[src/rtl/vga_sync_gen_pkg.sv]
// Shared VGA raster timing constants (640x480 @ 60 Hz defaults) and helpers,
// reused by the pattern/colour stages so they need not restate the geometry.
package vga_sync_gen_pkg;

  localparam int unsigned POS_W = 10;

  localparam int unsigned H_VISIBLE_DEF = 640;
  localparam int unsigned H_FRONT_DEF   = 16;
  localparam int unsigned H_SYNC_DEF    = 96;
  localparam int unsigned H_BACK_DEF    = 48;
  localparam int unsigned V_VISIBLE_DEF = 480;
  localparam int unsigned V_FRONT_DEF   = 10;
  localparam int unsigned V_SYNC_DEF    = 2;
  localparam int unsigned V_BACK_DEF    = 33;

  localparam int unsigned H_TOTAL_DEF = H_VISIBLE_DEF + H_FRONT_DEF + H_SYNC_DEF + H_BACK_DEF;
  localparam int unsigned V_TOTAL_DEF = V_VISIBLE_DEF + V_FRONT_DEF + V_SYNC_DEF + V_BACK_DEF;

  // True when lo <= pos < hi.
  function automatic logic in_window(input logic [POS_W-1:0] pos,
                                     input int unsigned lo,
                                     input int unsigned hi);
    return (pos >= POS_W'(lo)) && (pos < POS_W'(hi));
  endfunction

endpackage

[src/rtl/vga_sync_gen_sync_delay_line.sv]
// Clock-enabled shift register that resets to 1; DEPTH = 0 is a wire.
// Used to line the sync outputs up with a delayed RGB pipeline.
module vga_sync_gen_sync_delay_line #(
  parameter int unsigned DEPTH = 0
) (
  input  logic clk,
  input  logic reset,
  input  logic ce,
  input  logic d,
  output logic q
);

  if (DEPTH == 0) begin : g_pass
    logic unused_inputs;
    assign unused_inputs = ^{clk, reset, ce};
    assign q = d;
  end else begin : g_shift
    logic [DEPTH-1:0] stage;

    always_ff @(posedge clk) begin
      if (reset) begin
        stage <= '1;
      end else if (ce) begin
        stage[0] <= d;
        for (int i = 1; i < DEPTH; i++) begin
          stage[i] <= stage[i-1];
        end
      end
    end

    assign q = stage[DEPTH-1];
  end

endmodule

[src/rtl/vga_sync_gen.sv]
// Free-running VGA raster timing generator: position counters, visible flag,
// active-low syncs (optionally delayed) and line/frame strobes, all registered.
module vga_sync_gen
  import vga_sync_gen_pkg::*;
#(
  parameter int unsigned H_VISIBLE  = H_VISIBLE_DEF,
  parameter int unsigned H_FRONT    = H_FRONT_DEF,
  parameter int unsigned H_SYNC     = H_SYNC_DEF,
  parameter int unsigned H_BACK     = H_BACK_DEF,
  parameter int unsigned V_VISIBLE  = V_VISIBLE_DEF,
  parameter int unsigned V_FRONT    = V_FRONT_DEF,
  parameter int unsigned V_SYNC     = V_SYNC_DEF,
  parameter int unsigned V_BACK     = V_BACK_DEF,
  parameter int unsigned SYNC_DELAY = 0
) (
  input  logic             i_clk,
  input  logic             i_reset,
  input  logic             i_ce,
  output logic [POS_W-1:0] o_hpos,
  output logic [POS_W-1:0] o_vpos,
  output logic             o_visible,
  output logic             o_hsync,
  output logic             o_vsync,
  output logic             o_line_start,
  output logic             o_frame_start
);

  localparam int unsigned H_TOTAL      = H_VISIBLE + H_FRONT + H_SYNC + H_BACK;
  localparam int unsigned V_TOTAL      = V_VISIBLE + V_FRONT + V_SYNC + V_BACK;
  localparam int unsigned H_SYNC_START = H_VISIBLE + H_FRONT;
  localparam int unsigned H_SYNC_END   = H_SYNC_START + H_SYNC;
  localparam int unsigned V_SYNC_START = V_VISIBLE + V_FRONT;
  localparam int unsigned V_SYNC_END   = V_SYNC_START + V_SYNC;

  logic [POS_W-1:0] hpos_next_c;
  logic [POS_W-1:0] vpos_next_c;
  logic             visible_next_c;
  logic             hsync_next_c;
  logic             vsync_next_c;
  logic             hsync_pre;
  logic             vsync_pre;

  // Next raster position and the flags that belong to it, so flags register in step.
  always_comb begin
    hpos_next_c = o_hpos + POS_W'(1);
    vpos_next_c = o_vpos;
    if (o_hpos == POS_W'(H_TOTAL - 1)) begin
      hpos_next_c = '0;
      vpos_next_c = (o_vpos == POS_W'(V_TOTAL - 1)) ? '0 : o_vpos + POS_W'(1);
    end
    visible_next_c = (hpos_next_c < POS_W'(H_VISIBLE)) && (vpos_next_c < POS_W'(V_VISIBLE));
    hsync_next_c   = !in_window(hpos_next_c, H_SYNC_START, H_SYNC_END);
    vsync_next_c   = !in_window(vpos_next_c, V_SYNC_START, V_SYNC_END);
  end

  always_ff @(posedge i_clk) begin
    if (i_reset) begin
      o_hpos        <= POS_W'(H_TOTAL - 1);
      o_vpos        <= POS_W'(V_TOTAL - 1);
      o_visible     <= 1'b0;
      hsync_pre     <= 1'b1;
      vsync_pre     <= 1'b1;
      o_line_start  <= 1'b0;
      o_frame_start <= 1'b0;
    end else if (i_ce) begin
      o_hpos        <= hpos_next_c;
      o_vpos        <= vpos_next_c;
      o_visible     <= visible_next_c;
      hsync_pre     <= hsync_next_c;
      vsync_pre     <= vsync_next_c;
      o_line_start  <= (hpos_next_c == '0);
      o_frame_start <= (hpos_next_c == '0) && (vpos_next_c == '0);
    end else begin
      // Strobes mark an advance, so a held cycle never repeats them.
      o_line_start  <= 1'b0;
      o_frame_start <= 1'b0;
    end
  end

  vga_sync_gen_sync_delay_line #(.DEPTH(SYNC_DELAY)) u_hsync_dly (
    .clk   (i_clk),
    .reset (i_reset),
    .ce    (i_ce),
    .d     (hsync_pre),
    .q     (o_hsync)
  );

  vga_sync_gen_sync_delay_line #(.DEPTH(SYNC_DELAY)) u_vsync_dly (
    .clk   (i_clk),
    .reset (i_reset),
    .ce    (i_ce),
    .d     (vsync_pre),
    .q     (o_vsync)
  );

endmodule

[config.mk]
export PLATFORM = ihp-sg13g2
export DESIGN_NAME = vga_sync_gen
export DESIGN_NICKNAME = d
export VERILOG_FILES = /design/src/rtl/vga_sync_gen_pkg.sv /design/src/rtl/vga_sync_gen_sync_delay_line.sv /design/src/rtl/vga_sync_gen.sv
export SDC_FILE = /design/constraint.sdc
export NUM_CORES = 1
export LEC_CHECK = 0
export BUFFER_PORTS_ARGS = -buffer_cell sg13g2_buf_2
export CAP_MARGIN = 20
export CORE_MARGIN = 22
export CORE_UTILIZATION = 56
export CTS_CLUSTER_DIAMETER = 40
export DETAILED_ROUTE_END_ITERATION = 7
export MAX_ROUTING_LAYER = Metal4
export PLACE_DENSITY_LB_ADDON = 0.08
export SYNTH_ARGS = -nofsm -noshare
export SYNTH_HDL_FRONTEND = slang
export SYNTH_HIERARCHICAL = 1
export SYNTH_SLANG_ARGS = --single-unit
[constraint.sdc]
create_clock -name i_clk -period 1.8 [get_ports i_clk]
set_input_delay 0.09 -clock i_clk [delete_from_list [all_inputs] [get_ports i_clk]]
set_output_delay 0.09 -clock i_clk [all_outputs]
set_load 0.03 [all_outputs]
==> impl_metrics.ini, run 1 <==
[yosys]
synth_area_um2 = 2770
synth_warnings = 5
yosysTopAreaCell = dfrbpq_1
yosys-top-cells-area = dfrbpq_1 44%, nor2_1 7.3%, nand2_1 5.5%
synth_top_area_share_pct = 44.2
synth_cells = 188
ys_seq_area_share_pct = 44.2
syn_avg_cell_area_um2 = 14.7
ys.flop_type = dfrbpq_1
synth_cell_types = 29
ys_ff_latch = 25

[critical_path]
r2r_end = o_frame_start
rrSetupSlack_ns = 0.20
worst_path_max_delay_cell = nand4_1
crit_cells = 7
path_cells = nand4_1, or4_1, buf_1, or2_1, nand2_1, nand3_1, nor4_1
cp-end-kind = register
timing.rr.start = o_hpos[1]
worst-path-buf-inv = 1
worstRegToRegCells = 7
critPathLaunchType = register
max_stage_delay_ns = 0.33
cp.required_ns = 1.84
crit_family = simple AND/OR/NAND/NOR gates
critPathKind = register to register
worst_ep_arrival_time_ns = 1.65
path_max_fanout = 8

[layout]
n_antenna_cell = 0
final_cells = 247
fillers = 253
area_growth_pct = 18.0
fin_nets = 249
drive_gt1_share_pct = 13.4

[worst_hold_path]
hp-start = i_reset
hold-path-endpoint = o_hpos[0]
hold_path_depth = 2
hold_path_class = primary input to register

[grt]
antenna_found_initial = 0
grt_util_all_layers_pct = 8.34
grt_max_degree = 9
grt_overflow = 0
first_global_vias = 1379
grt_pass1_wl_um = 8640

[floorplanning]
die-area_um2 = 13100
die_w_um = 114
coreArea_um2 = 4770
nWellTaps = 0
placementRows = 18
dieHeight_um = 114
io_pins = 28
initial_core_util_pct = 58.1

[detailed_routing]
vias_per_cell = 5.85
route.detailed.drc = 0
wl_per_cell_um = 21.5
dr_total_vias = 1444
first_pass_iters = 5
drtAntennaViolNets = 0
metal2Wirelength_um = 2910
drt_wl_total_um = 5310
drtIter0Drc = 95
route.metal3.wl_um = 2220
wl_metal4_um = 178

[timing]
max_freq_ghz = 0.623
grt_setup_unrepaired = no
setup_tns_ns = 0
slew_headroom_pct = 83.4
finalMaxSlewViolations = 0
hold_viol = 0
drv_fanout = 0
final.min_clock_period_ns = 1.60
setup_violations = 0
finalClockSkew_ns = 0.00473
post-route-period-util_pct = 89.1
worst_slew_pin_slew_ns = 0.416

[cts]
cts_buffer_depth = 2
cts_buffers = 5
cts_setup_buffers = 0
path_clk_slew_ns = 0.05
clk_latency_ns = 0.19
clock_sinks = 25
hold_buffers = 0
htree_num_levels = 2
tritoncts = built
post_cts_resized = 0
root_buffer = buf_4

[placement]
placed_cells = 239
port_buffers = 27
place_congestion = 0.595
dpl.hpwl_um = 4220

[power_and_ir_drop]
leakage_nw = 104
irDropWorstVdd_mv = 2.33
power_density_nw_per_um2 = 403

[run]
drv_cap = 0

[run_status]
outcome = finished clean
worst reg2reg max path, stage delays in order (launching register included):
cell      delay (ns)
dfrbpq_1        0.25
nand4_1         0.33
or4_1           0.27
buf_1           0.15
or2_1           0.14
nand2_1         0.04
nand3_1         0.09
nor4_1          0.18
how the worst max path moves through the flow:
stage | end | slack [ns] | from
6_report | o_frame_start | 0.20 | o_hpos[1]
5_1_grt | o_vpos[5] | 0.1 | o_hpos[1]
4_1_cts | o_frame_start | 0.23 | o_hpos[1]
3_5_place_dp | o_frame_start | 0.24 | o_hpos[1]
3_3_place_gp | vsync_pre | 0.34 | o_hpos[1]
2_1_floorplan | vsync_pre | 0.42 | o_hpos[1]
power by group:
part | switching, W | internal [W] | total [W]
Clock | 0.000119 | 0.000108 | 0.000227
Combinational | 0.000184 | 0.000105 | 0.000289
Sequential | 0.0000316 | 0.000771 | 0.000803
Total | 0.000335 | 0.000984 | 0.00132
kinds of logic after synthesis:
| kind of cell | Yosys count | share of synthesized area [%] |
|---|---|---|
| AOI/OAI and AO/OA | 29 | 10.5 |
| DFF | 25 | 44.2 |
| buffers and inverters | 16 | 4.06 |
| muxes | 2 | 1.31 |
| other | 1 | 0.262 |
| xor gates and xnor gates | 14 | 7.33 |
| and+or+nand+nor | 101 | 32.3 |
layout make-up:
| type | instances | area, um^2 | share of cell area, % |
|---|---|---|---|
| multi-input cells | 146 | 1430 | 43.6 |
| inverters | 7 | 38.1 | 1.16 |
| clock buffers | 5 | 72.6 | 2.22 |
| repair buffers | 36 | 310 | 9.48 |
| clock inverters | 3 | 16.3 | 0.499 |
| tie cells | 25 | 181 | 5.55 |
| flip-flops and latches | 25 | 1220 | 37.4 |
registers in the layout (all words and copies together) (netlist names):
register       count
o_hpos            10
o_vpos            10
hsync_pre          1
o_frame_start      1
o_line_start       1
o_visible          1
vsync_pre          1
through the flow:
stage          util [%]  area, um^2  power, W  worst slack [ns]  hold slack, ns
2_1_floorplan         -        2950   0.00102             0.421           0.273
3_3_place_gp       66.7        3180   0.00108             0.344           0.281
3_5_place_dp       66.7        3180   0.00110             0.240           0.288
4_1_cts            68.6        3270   0.00132             0.230          0.0848
5_1_grt            68.6        3270   0.00138            0.0955          0.0857
6_report           68.6        3270   0.00132             0.196          0.0912
cells in the mapped netlist, drive strengths merged (6+ instances only):
cell	number
xor2	8
buf	9
dfrbpq	25
nand3	11
a21oi	9
nor2	28
or2	6
xnor2	6
o21ai	11
nor3	7
nand2	21
nand4	8
a21o	7
inv	7
layer usage:
metal	vias up	part of all wire [%]	GRT usage, %
Metal5	-	0	-
Metal4	0	3.4	0.0760
Metal3	49	42	8.82
Metal2	639	55	16.0
Metal1	756	-	-
layout by cell type (no fill, tap or decap):
master / n
nand2b_1: 2
tiehi: 25
nor4_1: 4
nor2b_1: 1
nor3_2: 1
dfrbpq_1: 25
and3_1: 1
o21ai_1: 11
mux2_1: 2
nor2_1: 28
nand4_1: 8
buf_1: 9
a21o_1: 7
nand2_1: 21
and4_1: 3
buf_4: 5
xnor2_1: 6
nand3b_1: 2
xor2_1: 8
buf_2: 27
and2_1: 4
nand3_1: 11
nor3_1: 6
a21oi_1: 9
a22oi_1: 2
inv_1: 10
or4_1: 1
or2_1: 6
or3_1: 2
No activity file was read; power rests on OpenSTA's default activity.
==> run 2, diff against run 1 <==
--- a/config.mk
+++ b/config.mk
@@ -6,4 +6,5 @@
 export NUM_CORES = 1
 export LEC_CHECK = 0
+export ABC_AREA = 1
 export BUFFER_PORTS_ARGS = -buffer_cell sg13g2_buf_2
 export CAP_MARGIN = 20
==> constraint.sdc (replaced) <==
create_clock -name i_clk -period 1.8 [get_ports i_clk]
set_input_delay 0.09 -clock i_clk [delete_from_list [all_inputs] [get_ports i_clk]]
set_output_delay 0.09 -clock i_clk [all_outputs]
set_load 0.01 [all_outputs]
==> impl_metrics.ini, run 2 <==
[run_status]
outcome = finished clean

[timing]
finalMaxSlewViolations = 0
slew_headroom_pct = 90.8
drv_fanout = 0
setup_tns_ns = 0
grt_setup_unrepaired = no
finalClockSkew_ns = 0.00980
setup_ws_ns = 0.219
worst_slew_pin_slew_ns = 0.230
post-route-period-util_pct = 87.8
setup_violations = 0
max_freq_ghz = 0.633
hold_viol = 0
final.min_clock_period_ns = 1.58

[yosys]
synth_cell_types = 24
syn_avg_cell_area_um2 = 13.8
ys_seq_area_share_pct = 45.9
synth_common_cells = 25 x dfrbpq_1, 25 x o21ai_1, 23 x inv_1
synth_cells = 193
yosys-top-cells-area = dfrbpq_1 46%, o21ai_1 8.5%, a21oi_1 7.5%
yosysTopAreaCell = dfrbpq_1
synth_top_area_share_pct = 45.9
synth_warnings = 5
ys_ff_latch = 25
ys.flop_type = dfrbpq_1
synth_area_um2 = 2670

[detailed_routing]
metal2Wirelength_um = 2650
vias_per_cell = 5.55
routed.top_layer = Metal4
route.detailed.drc = 0
drtIter0Drc = 79
route.metal3.wl_um = 2200
wl_metal4_um = 198
dr_total_vias = 1414
wl_per_cell_um = 19.8
first_pass_iters = 4
drt_wl_total_um = 5050
drtAntennaViolNets = 0

[floorplanning]
placementRows = 18
coreArea_um2 = 4670
dieHeight_um = 113
die_w_um = 113
io_pins = 28
initial_core_util_pct = 57.2
die-area_um2 = 12800
nWellTaps = 0

[layout]
layout_common_cells = 32 x buf_2, 26 x inv_1, 25 x o21ai_1, 25 x dfrbpq_1, 25 x tiehi
fillers = 261
multi_input_area_um2 = 1250
seq_area_um2 = 1220
fin_nets = 257
drive_gt1_share_pct = 18.8
reg_top3 = o_hpos (10), o_vpos (10)
n_antenna_cell = 0
final_common_cell = buf_2
area_growth_pct = 19.4

[grt]
grt_pass1_wl_um = 7750
grt_util_all_layers_pct = 7.78
grt_overflow = 0
antenna_found_initial = 0
grt_max_degree = 9
first_global_vias = 1357

[worst_hold_path]
hold_path_class = primary input to register
hold-path-endpoint = o_line_start
hp-start = i_ce
hold_path_depth = 3

[critical_path]
worst_ep_arrival_time_ns = 1.67
crit_top_cell = nor2_1
timing.rr.start = o_hpos[8]
path_cells = nand2_2, nor2b_1, nand2_2, nor2_2, buf_1, nand4_1, nand2_1, a21oi_1, nor2_1, nand3_1, nor2_1, nand3_1, nor2_1
max_stage_delay_ns = 0.26
critPathLaunchType = register
r2r_end = o_frame_start
worstRegToRegCells = 13
crit_cells = 13
worst_path_max_delay_cell = dfrbpq_1
crit_family = simple AND/OR/NAND/NOR gates
path_max_fanout = 8
worst-path-buf-inv = 1
rrSetupSlack_ns = 0.22
critPathKind = register to register
cp-end-kind = register
cp.required_ns = 1.89

[cts]
cts_buffers = 5
path_clk_slew_ns = 0.08
clk_latency_ns = 0.21
htree_num_levels = 2
root_buffer = buf_2
tritoncts = built
post_cts_resized = 0
clock_sinks = 25
cts_buffer_depth = 2

[power_and_ir_drop]
leakage_nw = 103
power_density_nw_per_um2 = 363
irDropWorstVdd_mv = 2.97

[run]
drv_cap = 0

[placement]
dp_slack_ns = 0.191
port_buffers = 27
dpl.hpwl_um = 4090
place_congestion = 0.610
[run 2: cell types whose count changed in the layout (fill, tap and decap cells not counted), sizes merged, moves of 5 or more]
cell and delta:
o21ai +14, inv +17, a21oi +15, nor2 -7
nand2 +5, or2 -6, a21o -6, xor2 -8
nor3 -5
[run 2: through the flow]
stage / utilization [%] / instances / hold WS [ns] / power (W) / instance area [um^2]
after floorplan: - / 217 / 0.199 / 0.000928 / 2840
after global routing: 68.3 / 255 / 0.106 / 0.00121 / 3190
after CTS: 67.5 / 252 / 0.00518 / 0.00117 / 3150
after detailed placement: 66.2 / 244 / 0.234 / 0.000992 / 3090
final: 68.3 / 255 / 0.115 / 0.00116 / 3190
after global placement: 66.2 / 244 / 0.234 / 0.000985 / 3090
[run 2: timing repair]
| item | 4_1_cts | 5_1_grt |
|---|---|---|
| setup buffers | 0 | 2 |
| hold buffers | 0 | 1 |
| endpoints found under the setup margin | 0 | 2 |
| hold endpoints to repair | 0 | 1 |
[run 2: logic make-up (layout without fill, tap and decap cells)]
logic type | after synthesis | count (layout) | synth area share, %
other cells | 1 | 25 | 0.272
buf+inv | 32 | 70 | 7.13
compound gates | 50 | 50 | 17.5
flops | 25 | 25 | 45.9
xor+xnor | 4 | 4 | 2.17
simple gates | 81 | 81 | 27.0
[run 2: final cells by class]
| cell class | count | area share [%] |
|---|---|---|
| multi-input cells | 135 | 39.1 |
| clock buffers | 5 | 1.42 |
| repair buffers | 38 | 10.7 |
| clock inverters | 3 | 0.512 |
| flip-flops and latches | 25 | 38.4 |
| tie cells | 25 | 5.69 |
| inverters | 24 | 4.15 |
[run 2: worst min-delay path, cell delays in order]
cell	delay, ns
buf_2	0.08
nand3_1	0.07
inv_1	0.05
[run 2: layer usage]
| metal | track usage (%) | up-vias |
|---|---|---|
| Metal5 | - | - |
| Metal1 | - | 758 |
| Metal2 | 15.0 | 623 |
| Metal3 | 8.22 | 33 |
| Metal4 | 0 | 0 |
[run 2: worst max-delay path by stage]
stage | start | endpoint | slack, ns
final | o_hpos[8] | o_frame_start | 0.22
after detailed placement | o_hpos[8] | o_visible | 0.19
after floorplan | o_hpos[2] | o_visible | 0.29
after CTS | o_hpos[8] | o_visible | 0.14
after global placement | o_hpos[1] | o_visible | 0.25
after global routing | o_hpos[8] | o_frame_start | 0.07
[run 2: power breakdown]
part	switching, W	internal [W]
clock network	0.000118	0.0000609
registers	0.0000293	0.000764
logic	0.000114	0.0000728
total	0.000262	0.000898
==> run 3, diff against run 2 <==
Settings changed: BUFFER_PORTS_ARGS -buffer_cell sg13g2_buf_2 to unset, CORE_MARGIN 22 to unset, CORE_UTILIZATION 56 to 61, DONT_BUFFER_PORTS set to 1.
==> impl_metrics.ini, run 3 (synthesized netlist as in run 2, its figures left out) <==
[run_status]
outcome = finished clean

[floorplanning]
nWellTaps = 0
die_w_um = 101
dieHeight_um = 101
initial_core_util_pct = 63.2
io_pins = 28
coreArea_um2 = 4230
placementRows = 17
die-area_um2 = 10200

[critical_path]
worst-path-buf-inv = 1
cp.required_ns = 1.88
worst_ep_arrival_time_ns = 1.72
critPathKind = register to register
path_max_fanout = 4
path_cells = nand2_2, nor2_2, nand2_2, nor2_2, nand4_1, buf_1, xnor2_1, nor2_1, nand3_1, nor2_1, nand3_1, nor2_1
max_stage_delay_ns = 0.27
critPathLaunchType = register
crit_family = simple AND/OR/NAND/NOR gates
crit_top_cell = nor2_1
worst_path_max_delay_cell = dfrbpq_1
cp-end-kind = register

[power_and_ir_drop]
p_sw_share_pct = 22.1
leakage_nw = 89.5
p_sw_w = 0.000250
clockPowerShare_pct = 15.6
p_seq_share_pct = 71.2
combPwrFrac_pct = 13.3
power.internal_w = 0.000882
power_density_nw_per_um2 = 380
total_power_w = 0.00113
irDropWorstVdd_mv = 3.37

[cts]
clk_latency_ns = 0.21
root_buffer = buf_2
cts_buffer_depth = 2
htree_num_levels = 2
cts_buffers = 5
clock_sinks = 25
tritoncts = built
path_clk_slew_ns = 0.08

[placement]
dp_slack_ns = 0.196
place_congestion = 0.598
port_buffers = 0
placed_cells = 213
dpl.hpwl_um = 3620

[worst_hold_path]
hold_path_class = primary input to register

[timing]
finalClockSkew_ns = 0.0108
finalMaxSlewViolations = 0
final.min_clock_period_ns = 1.65
post-route-period-util_pct = 91.4
setup_ws_ns = 0.155
drv_fanout = 0
setup_violations = 0
hold_viol = 0
slew_headroom_pct = 89.6
worst_slew_pin_slew_ns = 0.260
max_freq_ghz = 0.608

[detailed_routing]
dr_total_vias = 1362
route.detailed.drc = 0
first_pass_iters = 4
drtAntennaViolNets = 0
drt_wl_total_um = 4980
vias_per_cell = 5.92
drtIter0Drc = 68
wl_per_cell_um = 21.7

[grt]
grt_max_degree = 20
first_global_vias = 1263
antenna_found_initial = 0
grt_util_all_layers_pct = 9.59
grt_overflow = 0
grt_pass1_wl_um = 7810

[layout]
layout_common_cells = 26 x inv_1, 25 x o21ai_1, 25 x dfrbpq_1, 25 x tiehi, 22 x a21oi_1
final_cells = 230
fin_nets = 232
area_growth_pct = 11.6
n_antenna_cell = 0
final_common_cell = inv_1
reg_top3 = o_hpos (10), o_vpos (10)
drive_gt1_share_pct = 9.13

[run]
drv_cap = 0
## run 3: cell types whose count changed in the layout (fill, tap and decap cells not counted)
cell,previous run,this run
dlygate4sd3_1,1,4
buf_4,1,0
buf_2,32,6
buf_1,9,8
## run 3: final timing paths
| check | end | start | cells after the start | slack, ns |
|---|---|---|---|---|
| setup / recovery | o_frame_start | o_hpos[1] | 12 | 0.15 |
| hold / removal | o_vpos[6] | i_ce | 2 | 0.02 |
| setup reg to reg | o_frame_start | o_hpos[1] | 12 | 0.15 |
| hold reg to reg | o_visible | o_visible | 2 | 0.37 |
## run 3: power groups by stage
stage	registers, W	clock network (W)	logic [W]
floorplan	0.000808	0	0.000120
global placement	0.000820	0	0.000130
detailed placement	0.000822	0	0.000134
CTS	0.000808	0.000183	0.000141
global route	0.000810	0.000202	0.000170
finish	0.000806	0.000176	0.000150
## run 3: final cells by class
cell class | count | area [um^2]
clock buffers | 5 | 45.4
clock inverters | 3 | 16.3
fillers | 219 | 1240
inverters | 24 | 132
multi-input cells | 135 | 1250
flip-flops and latches | 25 | 1220
tie cells | 25 | 181
repair buffers | 13 | 132
## run 3: per-stage QoR
stage                     utilization [%]  cell area, um^2  hold slack [ns]  TNS (ns)
after CTS                            68.9             2910          0.00342         0
after global placement               66.6             2820            0.149         0
after detailed placement             66.6             2820            0.149         0
after floorplan                         -             2840            0.199         0
final                                70.5             2980           0.0191         0
after global routing                 70.5             2980         0.000803  -0.00864
## run 3: metal layers
| layer | part of all wire, % | GRT usage, % | wire length, um |
|---|---|---|---|
| Metal4 | 3.7 | 0 | 186 |
| Metal2 | 52 | 18.1 | 2590 |
| Metal5 | 0 | - | 0 |
| Metal3 | 44 | 10.4 | 2200 |
## run 3: timing repair
item,in CTS,in global routing
gates resized for setup,0,1
setup buffers,0,3
endpoints found under the hold margin,17,2
endpoints found under the setup margin,0,1
hold buffers,2,2
## run 3: worst reg2reg max path, delay by kind of cell (launching register included)
kind | cells | stage delay (ns)
xor gates and xnor gates | 1 | 0.12
DFF | 1 | 0.27
and+or+nand+nor | 10 | 0.98
buffers and inverters | 1 | 0.16
